$ cat config.mk
export PLATFORM = asap7
export DESIGN_NAME = shared_resource_rr_n_flat
export DESIGN_NICKNAME = d
export VERILOG_FILES = /design/src/rtl/shared_res_pkg.sv /design/src/rtl/shared_resource_rr_n_if.sv /design/src/rtl/buffer_slots.sv /design/src/rtl/rr_arbiter_n.sv /design/src/rtl/shared_resource.sv /design/src/rtl/shared_resource_rr_n.sv /design/src/flat_wrapper.sv
export SDC_FILE = /design/constraint.sdc
export NUM_CORES = 1
export LEC_CHECK = 0
export BUFFER_PORTS_ARGS = -buffer_cell BUFx2_ASAP7_75t_R
export CORE_ASPECT_RATIO = 0.9
export CORE_MARGIN = 1
export CORE_UTILIZATION = 40
export CORNER = BC
export DETAILED_ROUTE_END_ITERATION = 7
export GPL_TIMING_DRIVEN = 0
export SYNTH_ARGS = -nofsm -noshare
export SYNTH_HDL_FRONTEND = slang
export SYNTH_SLANG_ARGS = --single-unit
$ cat constraint.sdc
# times in ps, capacitances in fF
create_clock -name clk -period 347 [get_ports clk]
set_input_delay 0 -clock clk [delete_from_list [all_inputs] [get_ports clk]]
set_output_delay 0 -clock clk [all_outputs]
set_load 3 [all_outputs]
$ cat src/rtl/shared_res_pkg.sv
// Shared types, limits and helpers for the N-channel shared_resource front end.
package shared_res_pkg;

  localparam int unsigned DEF_DATA_W = 32;
  localparam int unsigned NUM_CH_MAX = 8;

  typedef logic [DEF_DATA_W-1:0]         lane_t;
  typedef logic [$clog2(NUM_CH_MAX)-1:0] ch_idx_t;

  // Round-robin pointer increment, wrapping at num_ch.
  function automatic ch_idx_t idx_next(input ch_idx_t p, input int unsigned num_ch);
    if (32'(p) + 32'd1 >= num_ch) return '0;
    return p + ch_idx_t'(1);
  endfunction

endpackage

$ cat src/rtl/shared_resource_rr_n_if.sv
// Client-side bundle of the N-channel front end; clock and reset stay outside.
interface shared_resource_rr_n_if #(
  parameter int unsigned NUM_CH = 4,
  parameter int unsigned DATA_W = 32,
  parameter int unsigned DEPTH  = 2,
  parameter int unsigned CNT_W  = $clog2(DEPTH + 1)
);
  logic [NUM_CH*DATA_W-1:0] in_data;
  logic [NUM_CH-1:0]        in_valid;
  logic [NUM_CH-1:0]        in_flush;
  logic [NUM_CH-1:0]        in_stall;
  logic [NUM_CH-1:0]        out_stall;
  logic [NUM_CH-1:0]        out_valid;
  logic [NUM_CH-1:0]        out_flush;
  logic [NUM_CH*DATA_W-1:0] out_data;
  logic [NUM_CH*CNT_W-1:0]  out_count;
  logic [NUM_CH-1:0]        out_grant;

  modport master (
    output in_data, in_valid, in_flush, in_stall,
    input  out_stall, out_valid, out_flush, out_data, out_count, out_grant
  );

  modport slave (
    input  in_data, in_valid, in_flush, in_stall,
    output out_stall, out_valid, out_flush, out_data, out_count, out_grant
  );
endinterface

$ cat src/rtl/buffer_slots.sv
// Per-channel skid FIFO with registered full flag and synchronous flush.
module buffer_slots #(
  parameter int unsigned DATA_W = 32,
  parameter int unsigned DEPTH  = 2,
  parameter int unsigned CNT_W  = $clog2(DEPTH + 1)
) (
  input  logic              clk_i,
  input  logic              rst_ni,
  input  logic              flush_i,
  input  logic              enq_i,
  input  logic              deq_i,
  input  logic [DATA_W-1:0] wdata_i,
  output logic [DATA_W-1:0] rdata_o,
  output logic              empty_o,
  output logic              full_o,
  output logic [CNT_W-1:0]  count_o
);
  localparam int unsigned PtrW = (DEPTH > 1) ? $clog2(DEPTH) : 1;
  typedef logic [PtrW-1:0] ptr_t;

  logic [DATA_W-1:0] mem_q [DEPTH];
  ptr_t              wr_ptr_q, wr_ptr_d, rd_ptr_q, rd_ptr_d;
  logic [CNT_W-1:0]  count_q, count_d;
  logic              full_q, full_d;

  function automatic ptr_t ptr_inc(input ptr_t p);
    return (32'(p) == DEPTH - 1) ? '0 : p + ptr_t'(1);
  endfunction

  always_comb begin
    wr_ptr_d = wr_ptr_q;
    rd_ptr_d = rd_ptr_q;
    count_d  = count_q;
    if (flush_i) begin
      wr_ptr_d = '0;
      rd_ptr_d = '0;
      count_d  = '0;
    end else begin
      if (enq_i) wr_ptr_d = ptr_inc(wr_ptr_q);
      if (deq_i) rd_ptr_d = ptr_inc(rd_ptr_q);
      case ({enq_i, deq_i})
        2'b10:   count_d = count_q + CNT_W'(1);
        2'b01:   count_d = count_q - CNT_W'(1);
        default: count_d = count_q;
      endcase
    end
    full_d = (count_d == CNT_W'(DEPTH));
  end

  always_ff @(posedge clk_i or negedge rst_ni) begin
    if (!rst_ni) begin
      wr_ptr_q <= '0;
      rd_ptr_q <= '0;
      count_q  <= '0;
      full_q   <= 1'b0;
      for (int k = 0; k < DEPTH; k++) mem_q[k] <= '0;
    end else begin
      wr_ptr_q <= wr_ptr_d;
      rd_ptr_q <= rd_ptr_d;
      count_q  <= count_d;
      full_q   <= full_d;
      if (enq_i && !flush_i) mem_q[wr_ptr_q] <= wdata_i;
    end
  end

  assign rdata_o = mem_q[rd_ptr_q];
  assign empty_o = (count_q == '0);
  assign full_o  = full_q;
  assign count_o = count_q;
endmodule

$ cat src/rtl/rr_arbiter_n.sv
// Round-robin arbiter: one-hot grant, search starts at the pointer it owns.
module rr_arbiter_n
  import shared_res_pkg::*;
#(
  parameter int unsigned NUM_CH = 4
) (
  input  logic              clk_i,
  input  logic              rst_ni,
  input  logic [NUM_CH-1:0] req_i,
  output logic [NUM_CH-1:0] grant_o
);
  localparam int unsigned IdxW = (NUM_CH > 1) ? $clog2(NUM_CH) : 1;
  typedef logic [IdxW-1:0] lidx_t;

  lidx_t ptr_q, ptr_d, idx;
  logic  found;

  always_comb begin
    grant_o = '0;
    found   = 1'b0;
    idx     = ptr_q;
    ptr_d   = ptr_q;
    for (int unsigned k = 0; k < NUM_CH; k++) begin
      if (!found && req_i[idx]) begin
        grant_o[idx] = 1'b1;
        found        = 1'b1;
        ptr_d        = lidx_t'(idx_next(ch_idx_t'(idx), NUM_CH));
      end
      idx = lidx_t'(idx_next(ch_idx_t'(idx), NUM_CH));
    end
  end

  always_ff @(posedge clk_i or negedge rst_ni) begin
    if (!rst_ni) ptr_q <= '0;
    else         ptr_q <= ptr_d;
  end
endmodule

$ cat src/rtl/shared_resource.sv
// The shared combinational datapath: rotate left by 4, then flip bit 0.
module shared_resource #(
  parameter int unsigned DATA_W = 32
) (
  input  logic [DATA_W-1:0] a_i,
  output logic [DATA_W-1:0] y_o
);
  assign y_o = {a_i[DATA_W-5:0], a_i[DATA_W-1 -: 4]} ^ DATA_W'(1);
endmodule

$ cat src/rtl/shared_resource_rr_n.sv
// N-channel front end: per-channel skid FIFOs, round-robin access to one
// shared_resource datapath, registered per-channel result stage.
module shared_resource_rr_n
  import shared_res_pkg::*;
#(
  parameter int unsigned NUM_CH = 4,
  parameter int unsigned DATA_W = DEF_DATA_W,
  parameter int unsigned DEPTH  = 2,
  parameter int unsigned CNT_W  = $clog2(DEPTH + 1)
) (
  input logic                  clk,
  input logic                  reset_n,
  shared_resource_rr_n_if.slave bus
);
  logic [NUM_CH-1:0]        empty, full, enq, deq, req, ready, grant;
  logic [DATA_W-1:0]        head [NUM_CH];
  logic [DATA_W-1:0]        cand [NUM_CH];
  logic [CNT_W-1:0]         count [NUM_CH];
  logic [NUM_CH*CNT_W-1:0]  count_flat;
  logic [DATA_W-1:0]        res_in, res_out;

  logic [NUM_CH-1:0]        out_valid_q, out_valid_d, out_flush_q, out_flush_d;
  logic [NUM_CH*DATA_W-1:0] out_data_q, out_data_d;

  for (genvar i = 0; i < NUM_CH; i++) begin : g_ch
    buffer_slots #(
      .DATA_W (DATA_W),
      .DEPTH  (DEPTH),
      .CNT_W  (CNT_W)
    ) u_buf (
      .clk_i   (clk),
      .rst_ni  (reset_n),
      .flush_i (bus.in_flush[i]),
      .enq_i   (enq[i]),
      .deq_i   (deq[i]),
      .wdata_i (bus.in_data[i*DATA_W +: DATA_W]),
      .rdata_o (head[i]),
      .empty_o (empty[i]),
      .full_o  (full[i]),
      .count_o (count[i])
    );
  end

  // Requests are masked by reset_n so the grant reads zero during reset.
  always_comb begin
    count_flat = '0;
    for (int i = 0; i < NUM_CH; i++) begin
      cand[i]  = empty[i] ? bus.in_data[i*DATA_W +: DATA_W] : head[i];
      ready[i] = !(out_valid_q[i] && bus.in_stall[i]);
      req[i]   = (!empty[i] || bus.in_valid[i]) && ready[i] && !bus.in_flush[i] && reset_n;
      count_flat[i*CNT_W +: CNT_W] = count[i];
    end
  end

  rr_arbiter_n #(
    .NUM_CH (NUM_CH)
  ) u_arb (
    .clk_i   (clk),
    .rst_ni  (reset_n),
    .req_i   (req),
    .grant_o (grant)
  );

  always_comb begin
    res_in = '0;
    for (int i = 0; i < NUM_CH; i++) begin
      if (grant[i]) res_in = res_in | cand[i];
      deq[i] = grant[i] && !empty[i];
      enq[i] = bus.in_valid[i] && !full[i] && !bus.in_flush[i] && !(grant[i] && empty[i]);
    end
  end

  shared_resource #(
    .DATA_W (DATA_W)
  ) u_res (
    .a_i (res_in),
    .y_o (res_out)
  );

  always_comb begin
    out_data_d  = out_data_q;
    out_valid_d = '0;
    out_flush_d = bus.in_flush;
    for (int i = 0; i < NUM_CH; i++) begin
      if (bus.in_flush[i])                          out_valid_d[i] = 1'b0;
      else if (out_valid_q[i] && bus.in_stall[i])   out_valid_d[i] = 1'b1;
      else                                          out_valid_d[i] = grant[i];
      if (grant[i]) out_data_d[i*DATA_W +: DATA_W] = res_out;
    end
  end

  always_ff @(posedge clk or negedge reset_n) begin
    if (!reset_n) begin
      out_valid_q <= '0;
      out_flush_q <= '0;
      out_data_q  <= '0;
    end else begin
      out_valid_q <= out_valid_d;
      out_flush_q <= out_flush_d;
      out_data_q  <= out_data_d;
    end
  end

  assign bus.out_stall = full;
  assign bus.out_valid = out_valid_q;
  assign bus.out_flush = out_flush_q;
  assign bus.out_data  = out_data_q;
  assign bus.out_count = count_flat;
  assign bus.out_grant = grant;
endmodule

$ cat src/flat_wrapper.sv
// flat-port wrapper written by rule: the top's interface ports become plain ports
module shared_resource_rr_n_flat import shared_res_pkg::*;
#(
  parameter int unsigned NUM_CH = 4,
  parameter int unsigned DATA_W = DEF_DATA_W,
  parameter int unsigned DEPTH  = 2,
  parameter int unsigned CNT_W  = $clog2(DEPTH + 1)
)
  (clk, reset_n, bus_in_data, bus_in_valid, bus_in_flush, bus_in_stall, bus_out_stall, bus_out_valid, bus_out_flush, bus_out_data, bus_out_count, bus_out_grant);
  shared_resource_rr_n_if #(.NUM_CH(NUM_CH), .DATA_W(DATA_W), .DEPTH(DEPTH), .CNT_W(CNT_W)) bus_i ();
  input logic clk;
  input logic reset_n;
  input wire logic [$bits(bus_i.in_data)-1:0] bus_in_data;
  input wire logic [$bits(bus_i.in_valid)-1:0] bus_in_valid;
  input wire logic [$bits(bus_i.in_flush)-1:0] bus_in_flush;
  input wire logic [$bits(bus_i.in_stall)-1:0] bus_in_stall;
  output wire logic [$bits(bus_i.out_stall)-1:0] bus_out_stall;
  output wire logic [$bits(bus_i.out_valid)-1:0] bus_out_valid;
  output wire logic [$bits(bus_i.out_flush)-1:0] bus_out_flush;
  output wire logic [$bits(bus_i.out_data)-1:0] bus_out_data;
  output wire logic [$bits(bus_i.out_count)-1:0] bus_out_count;
  output wire logic [$bits(bus_i.out_grant)-1:0] bus_out_grant;
  assign bus_i.in_data = bus_in_data;
  assign bus_i.in_valid = bus_in_valid;
  assign bus_i.in_flush = bus_in_flush;
  assign bus_i.in_stall = bus_in_stall;
  assign bus_out_stall = bus_i.out_stall;
  assign bus_out_valid = bus_i.out_valid;
  assign bus_out_flush = bus_i.out_flush;
  assign bus_out_data = bus_i.out_data;
  assign bus_out_count = bus_i.out_count;
  assign bus_out_grant = bus_i.out_grant;
  shared_resource_rr_n #(.NUM_CH(NUM_CH), .DATA_W(DATA_W), .DEPTH(DEPTH), .CNT_W(CNT_W)) u_core (.clk(clk), .reset_n(reset_n), .bus(bus_i));
endmodule
# Word-level counts from Yosys, hierarchy flattened
# Index checks and enable logic that the tools add are counted.
[op_classes]
addsub = 24
order_cmp = 24
eq_ne = 12
muxes = 118
bitwise = 15
n_reduce_logical = 91
[op_table]
columns = ["cell", "n"]
rows = [
  ["2-to-1 mux 32 bit", 24],
  ["bitwise mux 64 bit", 4],
  ["demux 32 bit (select 1 bit)", 4],
  ["OR 32 bit", 3],
  ["logical AND 1 bit", 51],
  ["2-to-1 mux 1 bit", 51],
  ["2-to-1 mux 2 bit", 19],
  ["zero test 1 bit", 23],
  ["adder 2 x 1 -> 2 bit, second input constant", 8],
  ["equality test 2 bit, second input constant", 8],
  ["greater-or-equal comparator 2 bit, second input constant", 8],
  ["2-to-1 mux 4 bit", 4],
  ["inverter 1 -> 2 bit", 8],
  ["case mux 2 bit (2 select lines)", 4],
  ["nonzero test 2 bit", 8],
  ["adder 2 x 1 -> 3 bit, second input constant", 4],
  ["greater-or-equal comparator 3 bit, second input constant", 4],
  ["less-than comparator 2 x 3 -> 1 bit, second input constant", 4],
  ["OR 4 bit", 3],
  ["adder 1 bit, second input constant", 8],
  ["binary-select mux 1 bit (select 2 bit)", 4],
  ["demux 1 bit (select 2 bit)", 4],
  ["equality test 2 x 1 -> 1 bit, second input constant", 4],
  ["greater-or-equal comparator 2 x 1 -> 1 bit, second input constant", 4],
  ["6 further kinds", 18],
]
[word_totals]
register_bits = 414
input_bits = 142
out_inout_bits = 152
wordCells = 315

# Depth between registers and ports, before layout
# Gate-level depths: netlist of run 1.
[logic_depth]
word_depth = 26
ltp_mapped = 11
depth_no_buf = 8

# By module
# Synthesis of run 1 repeated with hierarchy kept, for this count alone.
[hier_totals]
hier_cells = 2409
hier_area_um2 = 326.053
[modules_own_cells]
columns = ["mod", "instances", "cells_per_inst", "area_each_um2", "seq_area_each_um2"]
rows = [
  ["buffer_slots at u_core.g_ch[1].u_buf ...", 3, 345, 49.659, 26.157],
  ["shared_resource_rr_n", 1, 964, 120.300, 51.555],
  ["buffer_slots at u_core.g_ch[0].u_buf", 1, 344, 50.491, 26.157],
  ["rr_arbiter_n", 1, 34, 3.951, 0.758],
  ["shared_resource", 1, 32, 2.333, 0.000],
]

# Worst setup path after synthesis of run 1
# OpenSTA, ideal clock, no wires.
[synth_path]
path_type = "register -> register"
start = "reg u_core.g_ch[1].u_buf.count_q[0]"
end = "reg u_core.out_data_q[64] (netlist: u_core.bus.out_data[64])"
setup_time_ps = 15.6
arrival_time_ps = 261.6
required_time_ps = 331.4
slack_ps = 69.8
path_stages_with_launch = 10
n_path_buf = 1
period_less_slack_ps = 277.2
path_cell_list = "DFFASRHQNx1 -> NAND2x1 -> OR2x2 -> AO22x2 -> AOI221x1 -> NOR2x1 -> INVx2 -> BUFx2 -> AO32x1 -> OAI22x1"
[synth_via]
elab_chain_cells = 26
word_cells_on_any_way = 39
classes_between = "20 x mux; 7 x bitwise; 12 x reduce/logical"
[synth_rtl]
columns = ["item", "line", "rtl"]
rows = [
  ["from (decl)", "buffer_slots.sv:23", "logic [CNT_W-1:0] count_q, count_d;"],
  ["from (signal assigned)", "buffer_slots.sv:60", "count_q <= count_d;"],
  ["zero test 2 bit *", "buffer_slots.sv:67", "assign empty_o = (count_q == '0);"],
  ["zero test 1 bit", "shared_resource_rr_n.sv:50", "req[i] = (!empty[i] || bus.in_valid[i]) && ready[i] && !bus.in_flush[i] && reset_n;"],
  ["logical OR 1 bit", "shared_resource_rr_n.sv:50", ""],
  ["logical AND 1 bit (3 in a row)", "shared_resource_rr_n.sv:50", ""],
  ["binary-select mux 1 bit (select 2 bit)", "rr_arbiter_n.sv:24", "if (!found && req_i[idx]) begin"],
  ["2-to-1 mux 1 bit (not written as such)", "rr_arbiter_n.sv:24", ""],
  ["2-to-1 mux 1 bit", "rr_arbiter_n.sv:24", ""],
  ["zero test 1 bit", "rr_arbiter_n.sv:24", ""],
  ["(+8 left out)", "--", ""],
  ["2-to-1 mux 32 bit", "shared_resource_rr_n.sv:67", "if (grant[i]) res_in = res_in | cand[i];"],
  ["OR 32 bit", "shared_resource_rr_n.sv:67", ""],
  ["2-to-1 mux 32 bit", "shared_resource_rr_n.sv:67", ""],
  ["OR 32 bit", "shared_resource_rr_n.sv:67", ""],
  ["2-to-1 mux 32 bit", "shared_resource_rr_n.sv:67", ""],
  ["OR 32 bit", "shared_resource_rr_n.sv:67", ""],
  ["2-to-1 mux 32 bit", "shared_resource_rr_n.sv:67", ""],
  ["inverter 1 bit (no line)", "--", ""],
  ["to (signal assigned)", "shared_resource_rr_n.sv:100", "out_data_q <= out_data_d;"],
  ["to (decl)", "shared_resource_rr_n.sv:23", "logic [NUM_CH*DATA_W-1:0] out_data_q, out_data_d;"],
]
# Mark *: on every way between the ends. The rest lies on a longest branch, timed or not. The select of a mux whose other input is x is not followed.
# A chain may end at the register's enable or synchronous reset.

# Final worst setup path of run 1
[layout_path]
start = "in reset_n"
end = "reg u_core.g_ch[3].u_buf.mem_q[57] in the netlist's numbering"
[layout_via]
elab_chain_cells = 17
word_cells_on_any_way = 32
classes_between = "15 x mux; 3 x bitwise; 14 x reduce/logical"
[layout_rtl]
columns = ["item", "line", "rtl"]
rows = [
  ["from (decl)", "flat_wrapper.sv:12", "input logic reset_n;"],
  ["logical AND 1 bit", "shared_resource_rr_n.sv:50", ""],
  ["binary-select mux 1 bit (select 2 bit)", "rr_arbiter_n.sv:24", ""],
  ["2-to-1 mux 1 bit (not written as such)", "rr_arbiter_n.sv:24", ""],
  ["2-to-1 mux 1 bit", "rr_arbiter_n.sv:24", ""],
  ["zero test 1 bit", "rr_arbiter_n.sv:24", ""],
  ["logical AND 1 bit", "rr_arbiter_n.sv:24", ""],
  ["2-to-1 mux 1 bit", "rr_arbiter_n.sv:24", ""],
  ["zero test 1 bit", "rr_arbiter_n.sv:24", ""],
  ["logical AND 1 bit", "rr_arbiter_n.sv:24", ""],
  ["2-to-1 mux 1 bit", "rr_arbiter_n.sv:24", ""],
  ["zero test 1 bit", "rr_arbiter_n.sv:24", ""],
  ["logical AND 1 bit", "rr_arbiter_n.sv:24", ""],
  ["2-to-1 mux 4 bit *", "rr_arbiter_n.sv:24", ""],
  ["logical AND 1 bit *", "shared_resource_rr_n.sv:69", "enq[i] = bus.in_valid[i] && !full[i] && !bus.in_flush[i] && !(grant[i] && empty[i]);"],
  ["zero test 1 bit *", "shared_resource_rr_n.sv:69", ""],
  ["logical AND 1 bit *", "shared_resource_rr_n.sv:69", ""],
  ["logical AND 1 bit *", "buffer_slots.sv:62", "if (enq_i && !flush_i) mem_q[wr_ptr_q] <= wdata_i;"],
  ["to (signal, indexed assignment)", "buffer_slots.sv:62", ""],
  ["to (decl)", "buffer_slots.sv:21", "logic [DATA_W-1:0] mem_q [DEPTH];"],
]
# Marked as above.

==> results of run 1 <==
==> where the power goes <==
group | leakage, nW | internal, mW | switching, mW | total [mW]
Combinational | 167 | 1.62 | 1.49 | 3.12
Sequential | 48.9 | 2.59 | 0.384 | 2.97
Clock | 8.82 | 0.707 | 0.647 | 1.35
Total | 225 | 4.92 | 2.53 | 7.45
==> cell usage in the layout, fill, tap and decap left out, types with 5 or more instances in the layout <==
master                   count
BUFx2_ASAP7_75t_R         1295
DFFASRHQNx1_ASAP7_75t_R    414
TIEHIx1_ASAP7_75t_R        414
AO21x1_ASAP7_75t_R         321
INVx1_ASAP7_75t_R          282
NAND2x1_ASAP7_75t_R        281
OA21x2_ASAP7_75t_R         189
OA211x2_ASAP7_75t_R        136
AND2x2_ASAP7_75t_R         127
NOR2x1_ASAP7_75t_R         101
OR2x2_ASAP7_75t_R           46
BUFx3_ASAP7_75t_R           32
BUFx16f_ASAP7_75t_R         23
OR3x1_ASAP7_75t_R           22
AOI21x1_ASAP7_75t_R         18
AND3x1_ASAP7_75t_R          17
AO22x1_ASAP7_75t_R          13
OAI21x1_ASAP7_75t_R         13
BUFx8_ASAP7_75t_R           10
AOI221x1_ASAP7_75t_R         9
INVx3_ASAP7_75t_R            8
AO32x1_ASAP7_75t_R           8
AO221x1_ASAP7_75t_R          8
BUFx6f_ASAP7_75t_R           6
OR4x1_ASAP7_75t_R            6
BUFx12_ASAP7_75t_R           5
==> per-stage QoR <==
step	instance area (sq um)	cells
2_1_floorplan	330	2616
4_1_cts	416	3838
5_1_grt	435	4084
6_report	435	4084
3_5_place_dp	360	3156
3_3_place_gp	358	3152
==> routing by layer <==
layer	global-route usage [%]	routed length (microns)	vias up
M7	0	0	-
M6	0	0	0
M5	2.39	270	0
M4	2.81	1040	214
M3	24.9	4620	1889
M2	28.2	3460	15200
M1	-	-	10000
==> state kept, by name (all words and copies together) (netlist names) <==
register,cells
u_core.bus.out_flush,4
u_core.g_ch.u_buf.rd_ptr_q,4
u_core.u_arb.ptr_q,2
u_core.g_ch.u_buf.full_o,4
u_core.g_ch.u_buf.mem_q,256
u_core.g_ch.u_buf.count_o,8
u_core.bus.out_data,128
u_core.bus.out_valid,4
u_core.g_ch.u_buf.wr_ptr_q,4
==> path summary, 6_finish.rpt <==
check	end	start	slack, ps
hold reg to reg	u_core.bus.out_data[78]$_DFFE_PN0P_	u_core.bus.out_data[78]$_DFFE_PN0P_	40
setup / recovery	u_core.g_ch[3].u_buf.mem_q[57]$_DFFE_PN0P_	reset_n	5
min in group clk	u_core.g_ch[0].u_buf.full_o$_DFF_PN0_	bus_in_valid[0]	2
hold / removal	u_core.bus.out_data[89]$_DFFE_PN0P_	reset_n	-68
setup reg to reg	u_core.g_ch[3].u_buf.mem_q[57]$_DFFE_PN0P_	u_core.g_ch[0].u_buf.count_o[0]$_DFF_PN0_	9
max in group asynchronous	u_core.g_ch[0].u_buf.mem_q[26]$_DFFE_PN0P_	reset_n	274
==> cells by family (layout without fill, tap and decap cells) <==
| family | count (synthesis) | count (layout) | synth area share [%] |
|---|---|---|---|
| AOI/OAI and AO/OA | 733 | 733 | 24.3 |
| and+or+nand+nor | 606 | 606 | 17.1 |
| buffers and inverters | 445 | 1670 | 8.10 |
| DFF | 414 | 414 | 50.3 |
| xor gates and xnor gates | 4 | 4 | 0.206 |
| other | 1 | 414 | 0.0140 |
==> what timing repair did <==
action	in CTS	in global routing
pin swaps	1	0
setup buffers	2	6
hold buffers	642	240
endpoints found under the hold margin	736	405
gates resized for setup	8	3
endpoints found under the setup margin	332	49
cloned	4	1
==> critical path: stages <==
cell,delay [ps]
BUFx8_ASAP7_75t_R,24
BUFx24_ASAP7_75t_R,38
OA211x2_ASAP7_75t_R,70
NAND2x1_ASAP7_75t_R,18
AO221x1_ASAP7_75t_R,29
INVx3_ASAP7_75t_R,15
BUFx3_ASAP7_75t_R,17
AO21x1_ASAP7_75t_R,14
BUFx2_ASAP7_75t_R,24
BUFx2_ASAP7_75t_R,36
NAND2x1_ASAP7_75t_R,13
OA21x2_ASAP7_75t_R,17
BUFx2_ASAP7_75t_R,13
==> layout make-up <==
cell class	instances	area, sq um	share of cell area (%)
Inverter	288	12.7	2.93
Tap cell	243	7.09	1.63
Sequential cell	414	157	36.1
Tie cell	414	18.1	4.16
Timing Repair Buffer	1191	88.9	20.4
Buffer	153	12.4	2.84
Multi-Input combinational cell	1343	130	29.8
Clock inverter	6	0.452	0.104
Clock buffer	32	8.60	1.98
==> results_tabular.tex, run 1 <==
\begin{tabular}{lr}
\hline
Metric & Value \\
\hline
\multicolumn{2}{l}{\textbf{Status}} \\
\quad Outcome & finished with violations \\
\quad Violations in the final reports & negative hold slack \\
\multicolumn{2}{l}{\textbf{Detailed routing}} \\
\quad Post-detailed-route DRC marker count & 0 \\
\quad Overall routed net length & 9400 microns \\
\quad Number of vias in the routed layout & approximately 27,000 \\
\quad Number of antenna-violating nets in the routed design & 0 \\
\quad Avg WL per Cell & 2.30 microns \\
\quad Via-per-instance ratio & 6.70 \\
\quad Count of TritonRoute iterations in the first routing pass & 4 \\
\quad Violation count after the first detailed-route iteration & 657 \\
\multicolumn{2}{l}{\textbf{Cells and area}} \\
\quad Fillcell total & 3,963 \\
\quad Fraction of final layout cells with drive strength greater than 1 & 49.5\% \\
\quad Syn-to-layout area delta & 39.5\% \\
\quad Utilization after layout & 56.5\% \\
\quad Count of nets after finishing & 3,970 \\
\quad Count of antenna diodes in the layout & 0 \\
\multicolumn{2}{l}{\textbf{Die}} \\
\quad Die span in y & 28.5 microns \\
\quad Overall die area & 895 sq um \\
\quad Starting density of the core & 40.5\% \\
\quad Core footprint & 769 sq um \\
\quad DIE WIDTH & 31.4 microns \\
\quad Number of top-level pins & 294 \\
\quad Site row count & 97 \\
\multicolumn{2}{l}{\textbf{GRT}} \\
\quad Grt total ovfl & 0 \\
\quad Maximum number of pins on one net before global-route repair & around 110 \\
\quad Via count of the first global-routing pass & 24,300 \\
\quad First-pass GRT wire length & 13,600 microns \\
\quad Global-route usage over all layers & 11.9\% \\
\multicolumn{2}{l}{\textbf{Logic synthesis}} \\
\quad Yosys reg bits & 414 \\
\quad Number of instances in the synthesized netlist & between 2,000 and 2,500 \\
\quad Cell Area, Synth & 312 sq um \\
\quad Share of the synthesized area in the top cell type & 50.3\% \\
\quad Async set or reset register ratio after synthesis & 100\% \\
\quad Most frequent cells after synthesis & DFFASRHQNx1\_ASAP7\_75t\_R, AO21x1\_ASAP7\_75t\_R, INVx1\_ASAP7\_75t\_R \\
\quad Most common cell in the synthesized netlist & DFFASRHQNx1\_ASAP7\_75t\_R \\
\quad Top cell type by total area after synthesis & DFFASRHQNx1\_ASAP7\_75t\_R \\
\quad Top area cells in the synthesized netlist & DFFASRHQNx1\_ASAP7\_75t\_R, AO21x1\_ASAP7\_75t\_R, NAND2x1\_ASAP7\_75t\_R \\
\quad Most used flip-flop cell after synthesis & DFFASRHQNx1\_ASAP7\_75t\_R \\
\quad Count of different cell masters after synthesis & 38 \\
\quad Share of synthesized area occupied by flip-flops and latches & between 50\% and 60\% \\
\quad Avg Synthesized Cell Area & 0.142 sq um \\
\quad Warnings from Yosys & 1 \\
\multicolumn{2}{l}{\textbf{STA}} \\
\quad Count of pins over their slew limit & 0 \\
\quad Count of endpoints failing hold in the final timing report & roughly 50 \\
\quad Final setup violation count & 0 \\
\quad Setup TNS & 0 ps \\
\quad Worst-margin pin slew & 246 ps \\
\quad Final WS setup & 5.44 ps \\
\quad Highest Clock Rate & 2930 MHz \\
\quad Unrepaired setup endpoints after global routing & false \\
\quad Period minus WS final & 342 ps \\
\quad Relative slew slack & 23.2\% \\
\quad Hold slack & -68.1 ps \\
\quad Fin Clk Skew & 9.60 ps \\
\quad Share of the clock period used by the worst path after layout & a little over nine tenths \\
\multicolumn{2}{l}{\textbf{Power}} \\
\quad Power density cells & 17,100 mW/mm\^{}2 \\
\quad Max rail drop VDD & 7690 uV \\
\quad Overall power of the completed layout & 7.45 mW \\
\quad Leakage Power & 225 nW \\
\multicolumn{2}{l}{\textbf{CTS}} \\
\quad Maximum number of buffers from clock root to sink & 3 \\
\quad CTS H-Tree Depth & 1 \\
\quad Clk pin slew, worst setup/hold paths & 14 ps \\
\quad Clock root cell & BUFx8\_ASAP7\_75t\_R \\
\quad Clock tree sinks & between 400 and 500 \\
\quad TritonCTS clock tree & built \\
\quad Clock latency at the later pin of the worst-skew pair & 76 ps \\
\quad TritonCTS buffer count & 23 \\
\multicolumn{2}{l}{\textbf{Placed design}} \\
\quad Pre-CTS worst setup slack & -122 ps \\
\quad GP Congestion & 0.568 \\
\quad HPWL after detailed placement & slightly above 6000 microns \\
\quad Count of input and output buffers & 293 \\
\multicolumn{2}{l}{\textbf{Setup path}} \\
\quad Setup CP Type & in2reg \\
\quad Worst-path maximum fanout & 101 \\
\quad Endpoint class of the critical path & flip-flop \\
\quad Element type at the critical path start & input pin \\
\quad R2r worst-path depth & 13 \\
\quad Req. time, crit path & 403 ps \\
\quad Data arrival time at the worst-slack endpoint & 397 ps \\
\multicolumn{2}{l}{\textbf{Run}} \\
\quad Max-cap violations & 0 \\
\multicolumn{2}{l}{\textbf{Worst hold path}} \\
\quad Class of the most critical hold timing path & in2async \\
\hline
\end{tabular}
Note: power is estimated with default switching activity, not from simulation.
==> run 2, diff against run 1 <==
--- a/config.mk
+++ b/config.mk
@@ -12,6 +12,7 @@
 export CORNER = BC
 export DETAILED_ROUTE_END_ITERATION = 7
 export GPL_TIMING_DRIVEN = 0
+export SETUP_SLACK_MARGIN = 40.0
 export SYNTH_ARGS = -nofsm -noshare
 export SYNTH_HDL_FRONTEND = slang
 export SYNTH_SLANG_ARGS = --single-unit
==> results_tabular.tex, run 2 (synthesized netlist as in run 1, its figures left out) <==
\begin{tabular}{lr}
\hline
Metric & Value \\
\hline
\multicolumn{2}{l}{\textbf{Setup path}} \\
\quad Data arrival time at the worst-slack endpoint & 359 ps \\
\quad Setup CP Type & reg2reg \\
\quad Crit-path max cell delay & around 40 ps \\
\quad Req. time, crit path & 406 ps \\
\quad Worst-path maximum fanout & 10 \\
\quad Startpoint of the most critical setup path & u\_core.g\_ch[2].u\_buf.count\_o[1]\$\_DFF\_PN0\_ \\
\quad Launching point of the worst reg2reg path & u\_core.g\_ch[2].u\_buf.count\_o[1]\$\_DFF\_PN0\_ \\
\quad Most used cell along the critical path & BUFx3\_ASAP7\_75t\_R \\
\quad Cells along the critical path & BUFx3 > NAND2x2 > OR2x2 > BUFx3 > AO32x1 > AO221x1 > BUFx6f > OA211x2 > BUFx3 > BUFx3 > NOR2x1 > AO21x1 > BUFx2 \\
\quad Category of cells accounting for the largest share of critical-path delay & buffers and inverters \\
\quad Crit path buffers/inverters & 6 \\
\quad Endpoint class of the critical path & flip-flop \\
\quad Element type at the critical path start & flip-flop \\
\quad Standard cell with the maximum stage delay on the critical path & DFFASRHQNx1\_ASAP7\_75t\_R \\
\multicolumn{2}{l}{\textbf{STA}} \\
\quad Share of the clock period used by the worst path after layout & 86.6\% \\
\quad Unrepaired setup endpoints after global routing & true \\
\quad Fin Clk Skew & 9.74 ps \\
\quad Highest Clock Rate & $\sim$3300 MHz \\
\quad Relative slew slack & 37.0\% \\
\quad Worst-margin pin slew & 202 ps \\
\quad Final setup violation count & 0 \\
\quad Setup TNS & 0 ps \\
\quad Period minus WS final & around 300 ps \\
\quad Count of pins over their slew limit & 0 \\
\quad Count of endpoints failing hold in the final timing report & 0 \\
\multicolumn{2}{l}{\textbf{CTS}} \\
\quad Clock root cell & BUFx8\_ASAP7\_75t\_R \\
\quad TritonCTS clock tree & built \\
\quad Clock tree sinks & 414 \\
\quad Clock latency at the later pin of the worst-skew pair & 74 ps \\
\quad Clk pin slew, worst setup/hold paths & roughly 15 ps \\
\quad Maximum number of buffers from clock root to sink & 3 \\
\quad TritonCTS buffer count & 23 \\
\quad CTS H-Tree Depth & 1 \\
\multicolumn{2}{l}{\textbf{Cells and area}} \\
\quad Count of nets after finishing & $\sim$3,900 \\
\quad Flip-flop count of the largest register after layout & about 260 \\
\quad Leading cell types in the layout, fill and taps excluded & BUFx2\_ASAP7\_75t\_R, DFFASRHQNx1\_ASAP7\_75t\_R, TIEHIx1\_ASAP7\_75t\_R \\
\quad Footprint of the multi-input gates & 130 sq um \\
\quad Commonest non-fill, non-tap cell in the layout & BUFx2\_ASAP7\_75t\_R \\
\quad Post-route cell area & 435 sq um \\
\quad Biggest register & u\_core.g\_ch.u\_buf.mem\_q \\
\quad Fraction of final layout cells with drive strength greater than 1 & between 40\% and 50\% \\
\quad Utilization after layout & 56.5\% \\
\quad Count of non-filler cells in the finished layout & 4,060 \\
\quad Area taken by flip-flops and latches & between 150 and 200 sq um \\
\quad Syn-to-layout area delta & 39.5\% \\
\quad Count of antenna diodes in the layout & 0 \\
\quad Fillcell total & 3,983 \\
\multicolumn{2}{l}{\textbf{Worst hold path}} \\
\quad Class of the most critical hold timing path & in2reg \\
\quad Worst hold start & bus\_in\_data[31] \\
\multicolumn{2}{l}{\textbf{Placed design}} \\
\quad HPWL after detailed placement & 6060 microns \\
\quad Instance count after placement with tap cells included & 3,156 \\
\quad Post-place instance area & 360 sq um \\
\quad Count of input and output buffers & between 200 and 300 \\
\quad GP Congestion & 0.568 \\
\multicolumn{2}{l}{\textbf{GRT}} \\
\quad Via count of the first global-routing pass & approximately 24,000 \\
\quad Grt total ovfl & 0 \\
\quad First-pass GRT wire length & between 10,000 and 15,000 microns \\
\quad Global-route usage over all layers & about 12\% \\
\quad Maximum number of pins on one net before global-route repair & between 100 and 150 \\
\multicolumn{2}{l}{\textbf{Run}} \\
\quad Max-cap violations & 0 \\
\multicolumn{2}{l}{\textbf{Power}} \\
\quad Overall power of the completed layout & 7.36 mW \\
\quad Power density cells & 16,900 mW/mm\^{}2 \\
\quad Leakage Power & 227 nW \\
\quad Max rail drop VDD & 9770 uV \\
\multicolumn{2}{l}{\textbf{Die}} \\
\quad Overall die area & 895 sq um \\
\quad Site row count & 97 \\
\quad Die span in y & 28.5 microns \\
\quad Number of top-level pins & approximately 290 \\
\quad DIE WIDTH & 31.4 microns \\
\quad Core footprint & roughly 770 sq um \\
\quad Starting density of the core & 40.5\% \\
\multicolumn{2}{l}{\textbf{Detailed routing}} \\
\quad Number of antenna-violating nets in the routed design & 0 \\
\quad Violation count after the first detailed-route iteration & 548 \\
\quad Post-detailed-route DRC marker count & 0 \\
\quad Avg WL per Cell & 2.35 microns \\
\quad Overall routed net length & between 9000 and 10,000 microns \\
\quad Count of TritonRoute iterations in the first routing pass & 4 \\
\quad Via-per-instance ratio & 6.76 \\
\quad Number of vias in the routed layout & between 20,000 and 30,000 \\
\multicolumn{2}{l}{\textbf{Status}} \\
\quad Outcome & finished, final reports clean \\
\hline
\end{tabular}
run 2: changes by cell type in the layout (fill, tap and decap cells not counted), sizes merged:
cell  before   now
BUF     1376  1352
run 2: what timing repair did:
action,4_1_cts,5_1_grt
hold buffers,644,184
setup endpoints to repair,411,186
cloned,7,3
endpoints found under the hold margin,651,382
setup buffers,8,20
resized for setup,28,13
pin swaps,3,5
run 2: worst min-delay path, delay by kind of cell:
kind | cells | cell delay [ps]
buffers and inverters | 6 | 73
AOI/OAI and AO/OA | 1 | 15
run 2: per-stage QoR:
| stage | setup WS [ps] | hold WS [ps] |
|---|---|---|
| finish | 46.5 | 3.03 |
| global route | 35.4 | 0.127 |
| CTS | 29.1 | -72.6 |
| detailed placement | -122 | 7.36 |
| global placement | -695 | 7.19 |
| floorplan | 69.8 | -16.9 |
run 2: worst paths after layout:
kind | cells past startpoint | endpoint | slack, ps
setup / recovery | 13 | u_core.g_ch[1].u_buf.mem_q[21]$_DFFE_PN0P_ | 46
setup reg to reg | 13 | u_core.g_ch[1].u_buf.mem_q[21]$_DFFE_PN0P_ | 46
max in group asynchronous | 6 | u_core.bus.out_data[91]$_DFFE_PN0P_ | 248
min in group asynchronous | 5 | u_core.g_ch[0].u_buf.mem_q[40]$_DFFE_PN0P_ | 8
hold reg to reg | 1 | u_core.bus.out_data[64]$_DFFE_PN0P_ | 40
hold / removal | 7 | u_core.g_ch[0].u_buf.mem_q[63]$_DFFE_PN0P_ | 3
run 2: area by class of cell:
type                            instances  share of cell area (%)
Sequential cell                       414                    36.1
Inverter                              288                    2.93
Clock inverter                          6                   0.104
Tie cell                              414                    4.16
Buffer                                157                    3.06
Clock buffer                           32                    1.98
Timing Repair Buffer                 1163                    20.2
Tap cell                              243                    1.63
Multi-Input combinational cell       1343                    29.9
run 2: routing by layer:
layer	global-route usage (%)	up-vias	wire length, microns
M1	-	9975	-
M2	28.8	15300	3500
M3	25.4	1992	4720
M4	2.86	209	1060
M5	2.29	2	266
M6	0	0	3
M7	0	-	0
run 2: power breakdown:
part	total [mW]	internal, mW	switching [mW]	leakage (nW)
Clock	1.36	0.706	0.649	8.82
Sequential	2.97	2.59	0.384	48.9
Combinational	3.04	1.56	1.48	169
Total	7.36	4.86	2.51	227
==> run 3, diff against run 2 <==
==> constraint.sdc (replaced) <==
# times in ps, capacitances in fF
create_clock -name clk -period 280 [get_ports clk]
set_input_delay 0 -clock clk [delete_from_list [all_inputs] [get_ports clk]]
set_output_delay 0 -clock clk [all_outputs]
set_load 3 [all_outputs]
==> results_tabular.tex, run 3 (synthesized netlist as in run 1, its figures left out) <==
\begin{tabular}{lr}
\hline
Metric & Value \\
\hline
\multicolumn{2}{l}{\textbf{STA}} \\
\quad Hold slack & 1.57 ps \\
\quad Fin Clk Skew & 9.49 ps \\
\quad Count of endpoints failing hold in the final timing report & 0 \\
\quad Share of the clock period used by the worst path after layout & 101\% \\
\quad Period minus WS final & 284 ps \\
\quad Highest Clock Rate & 3530 MHz \\
\quad Worst-margin pin slew & 287 ps \\
\quad Relative slew slack & 10.3\% \\
\quad Final setup violation count & 26 \\
\quad Unrepaired setup endpoints after global routing & true \\
\quad Count of pins over their slew limit & 0 \\
\quad Final WS setup & -3.52 ps \\
\multicolumn{2}{l}{\textbf{Power}} \\
\quad Fraction of power spent switching nets & 34.4\% \\
\quad Power density cells & 20,300 mW/mm\^{}2 \\
\quad Max rail drop VDD & 9490 uV \\
\quad Leakage Power & 292 nW \\
\quad Reg power frac & 39.1\% \\
\quad Gate power share & 43.0\% \\
\quad Power dissipated by switching net loads & 3.34 mW \\
\quad Power share of the clock group & 17.9\% \\
\quad Internal power of the cells & 6.38 mW \\
\multicolumn{2}{l}{\textbf{Detailed routing}} \\
\quad Violation count after the first detailed-route iteration & 588 \\
\quad Overall routed net length & between 9000 and 10,000 microns \\
\quad Avg WL per Cell & approximately 2.4 microns \\
\quad Number of antenna-violating nets in the routed design & 0 \\
\quad Post-detailed-route DRC marker count & 0 \\
\quad Via-per-instance ratio & 6.77 \\
\quad Number of vias in the routed layout & approximately 28,000 \\
\quad Count of TritonRoute iterations in the first routing pass & 4 \\
\multicolumn{2}{l}{\textbf{Placed design}} \\
\quad Instance count after placement with tap cells included & 3,156 \\
\quad Pre-CTS worst setup slack & -141 ps \\
\quad GP Congestion & about 0.58 \\
\quad HPWL after detailed placement & between 6000 and 7000 microns \\
\quad Post-place instance area & roughly 370 sq um \\
\quad Count of input and output buffers & 293 \\
\multicolumn{2}{l}{\textbf{Die}} \\
\quad Overall die area & a little under 900 sq um \\
\quad Number of top-level pins & 294 \\
\quad Starting density of the core & 40.5\% \\
\quad Die span in y & $\sim$28 microns \\
\quad DIE WIDTH & about 31 microns \\
\quad Core footprint & 769 sq um \\
\quad Site row count & 97 \\
\multicolumn{2}{l}{\textbf{Setup path}} \\
\quad Setup CP Type & reg2reg \\
\quad Crit-path max cell delay & 43 ps \\
\quad Req. time, crit path & 335 ps \\
\quad Element type at the critical path start & flip-flop \\
\quad Data arrival time at the worst-slack endpoint & 339 ps \\
\quad Standard cell with the maximum stage delay on the critical path & DFFASRHQNx1\_ASAP7\_75t\_R \\
\quad Worst-path maximum fanout & 6 \\
\quad Endpoint class of the critical path & flip-flop \\
\quad Cells along the critical path & OA211x2 > BUFx6f > OA211x2 > OA211x2 > BUFx6f > OR4x1 > BUFx6f > BUFx12f > NAND2x2 > OA21x2 \\
\multicolumn{2}{l}{\textbf{Status}} \\
\quad Outcome & finished with violations \\
\quad Violations in the final reports & negative setup slack \\
\multicolumn{2}{l}{\textbf{CTS}} \\
\quad Clock root cell & BUFx8\_ASAP7\_75t\_R \\
\quad TritonCTS clock tree & built \\
\quad CTS H-Tree Depth & 1 \\
\quad Maximum number of buffers from clock root to sink & 3 \\
\quad Clock tree sinks & between 400 and 500 \\
\quad Clk pin slew, worst setup/hold paths & 15 ps \\
\quad TritonCTS buffer count & 23 \\
\quad Clock latency at the later pin of the worst-skew pair & 74 ps \\
\multicolumn{2}{l}{\textbf{Cells and area}} \\
\quad Commonest non-fill, non-tap cell in the layout & BUFx2\_ASAP7\_75t\_R \\
\quad Fraction of final layout cells with drive strength greater than 1 & $\sim$56\% \\
\quad Leading cell types in the layout, fill and taps excluded & BUFx2\_ASAP7\_75t\_R, DFFASRHQNx1\_ASAP7\_75t\_R, TIEHIx1\_ASAP7\_75t\_R \\
\quad Biggest register & u\_core.g\_ch.u\_buf.mem\_q \\
\quad Utilization after layout & 62.3\% \\
\quad Syn-to-layout area delta & 53.7\% \\
\quad Post-route cell area & approximately 480 sq um \\
\quad Count of non-filler cells in the finished layout & 4,145 \\
\quad Count of antenna diodes in the layout & 0 \\
\quad Count of nets after finishing & slightly above 4,000 \\
\quad Flip-flop count of the largest register after layout & 256 \\
\multicolumn{2}{l}{\textbf{GRT}} \\
\quad Global-route usage over all layers & 12.5\% \\
\quad First-pass GRT wire length & $\sim$14,000 microns \\
\quad Grt total ovfl & 0 \\
\quad Via count of the first global-routing pass & between 20,000 and 30,000 \\
\quad Maximum number of pins on one net before global-route repair & 97 \\
\multicolumn{2}{l}{\textbf{Run}} \\
\quad Max-cap violations & 0 \\
\multicolumn{2}{l}{\textbf{Worst hold path}} \\
\quad Class of the most critical hold timing path & in2reg \\
\hline
\end{tabular}
## run 3: cell count changes in the layout (fill, tap and decap cells not counted), moves of 18 or more
cell	previous run	this run
AND2x2_ASAP7_75t_R	126	58
AND2x4_ASAP7_75t_R	1	69
BUFx12f_ASAP7_75t_R	3	91
BUFx2_ASAP7_75t_R	1237	1139
BUFx3_ASAP7_75t_R	50	68
BUFx6f_ASAP7_75t_R	13	89
NAND2x1_ASAP7_75t_R	278	172
NAND2x2_ASAP7_75t_R	4	110
NOR2x1_ASAP7_75t_R	101	15
NOR2x2_ASAP7_75t_R	1	87
## run 3: power groups by stage
stage	Combinational, mW	Sequential [mW]	Clock [mW]
finish	4.18	3.80	1.74
CTS	3.93	3.78	1.75
floorplan	2.68	3.73	0
global route	4.34	3.83	1.81
global placement	3.45	3.84	0
detailed placement	3.48	3.79	0
## run 3: worst max-delay path, delay by kind of cell (launching register included)
kind	cells	cell delay [ps]
buf+inv	4	70
simple gates	2	38
compound gates	4	105
flops	1	43
## run 3: routing by layer
layer | up-vias | track usage (%) | routed length, microns
M7 | - | 0 | 0
M6 | 0 | 0 | 1
M5 | 2 | 2.12 | 276
M4 | 222 | 2.69 | 1150
M3 | 2012 | 26.5 | 4960
M2 | 15700 | 29.8 | 3600
M1 | 10100 | - | -
## run 3: final cells by class
class / count / area (sq um)
tie cells: 414 / 18.1
clock buffers: 36 / 9.10
flip-flops and latches: 414 / 157
inverters: 288 / 12.8
repair buffers: 1245 / 106
multi-input cells: 1343 / 145
fillers: 3847 / 290
well taps: 243 / 7.09
clock inverters: 5 / 0.685
plain buffers: 157 / 23.1
## run 3: metrics by stage
step / setup TNS [ps] / power, mW
after CTS: -3.33 / 9.47
after floorplan: 0 / 6.41
final: -34.2 / 9.72
after global routing: -328 / 9.99
after global placement: -386534 / 7.29
after detailed placement: -41196 / 7.27
## run 3: path summary, 6_finish.rpt
path                       slack, ps  cells past startpoint                                         end                                 from
max                               -4                     10  u_core.g_ch[2].u_buf.mem_q[50]$_DFFE_PN0P_    u_core.bus.out_valid[2]$_DFF_PN0_
min                                2                      7       u_core.g_ch[2].u_buf.full_o$_DFF_PN0_                      bus_in_flush[2]
max reg2reg                       -4                     10  u_core.g_ch[2].u_buf.mem_q[50]$_DFFE_PN0P_    u_core.bus.out_valid[2]$_DFF_PN0_
min reg2reg                       39                      1         u_core.bus.out_data[64]$_DFFE_PN0P_  u_core.bus.out_data[64]$_DFFE_PN0P_
max in group asynchronous         44                      8   u_core.g_ch[1].u_buf.mem_q[9]$_DFFE_PN0P_                              reset_n
min in group asynchronous          3                      6  u_core.g_ch[3].u_buf.mem_q[33]$_DFFE_PN0P_                              reset_n
## run 3: repair_timing
item | CTS | global route
pin swaps | 67 | 73
hold endpoints to repair | 603 | 220
gates cloned | 40 | 12
endpoints found under the setup margin | 412 | 405
gates resized for setup | 333 | 207
hold buffers | 663 | 120
setup buffers | 65 | 48
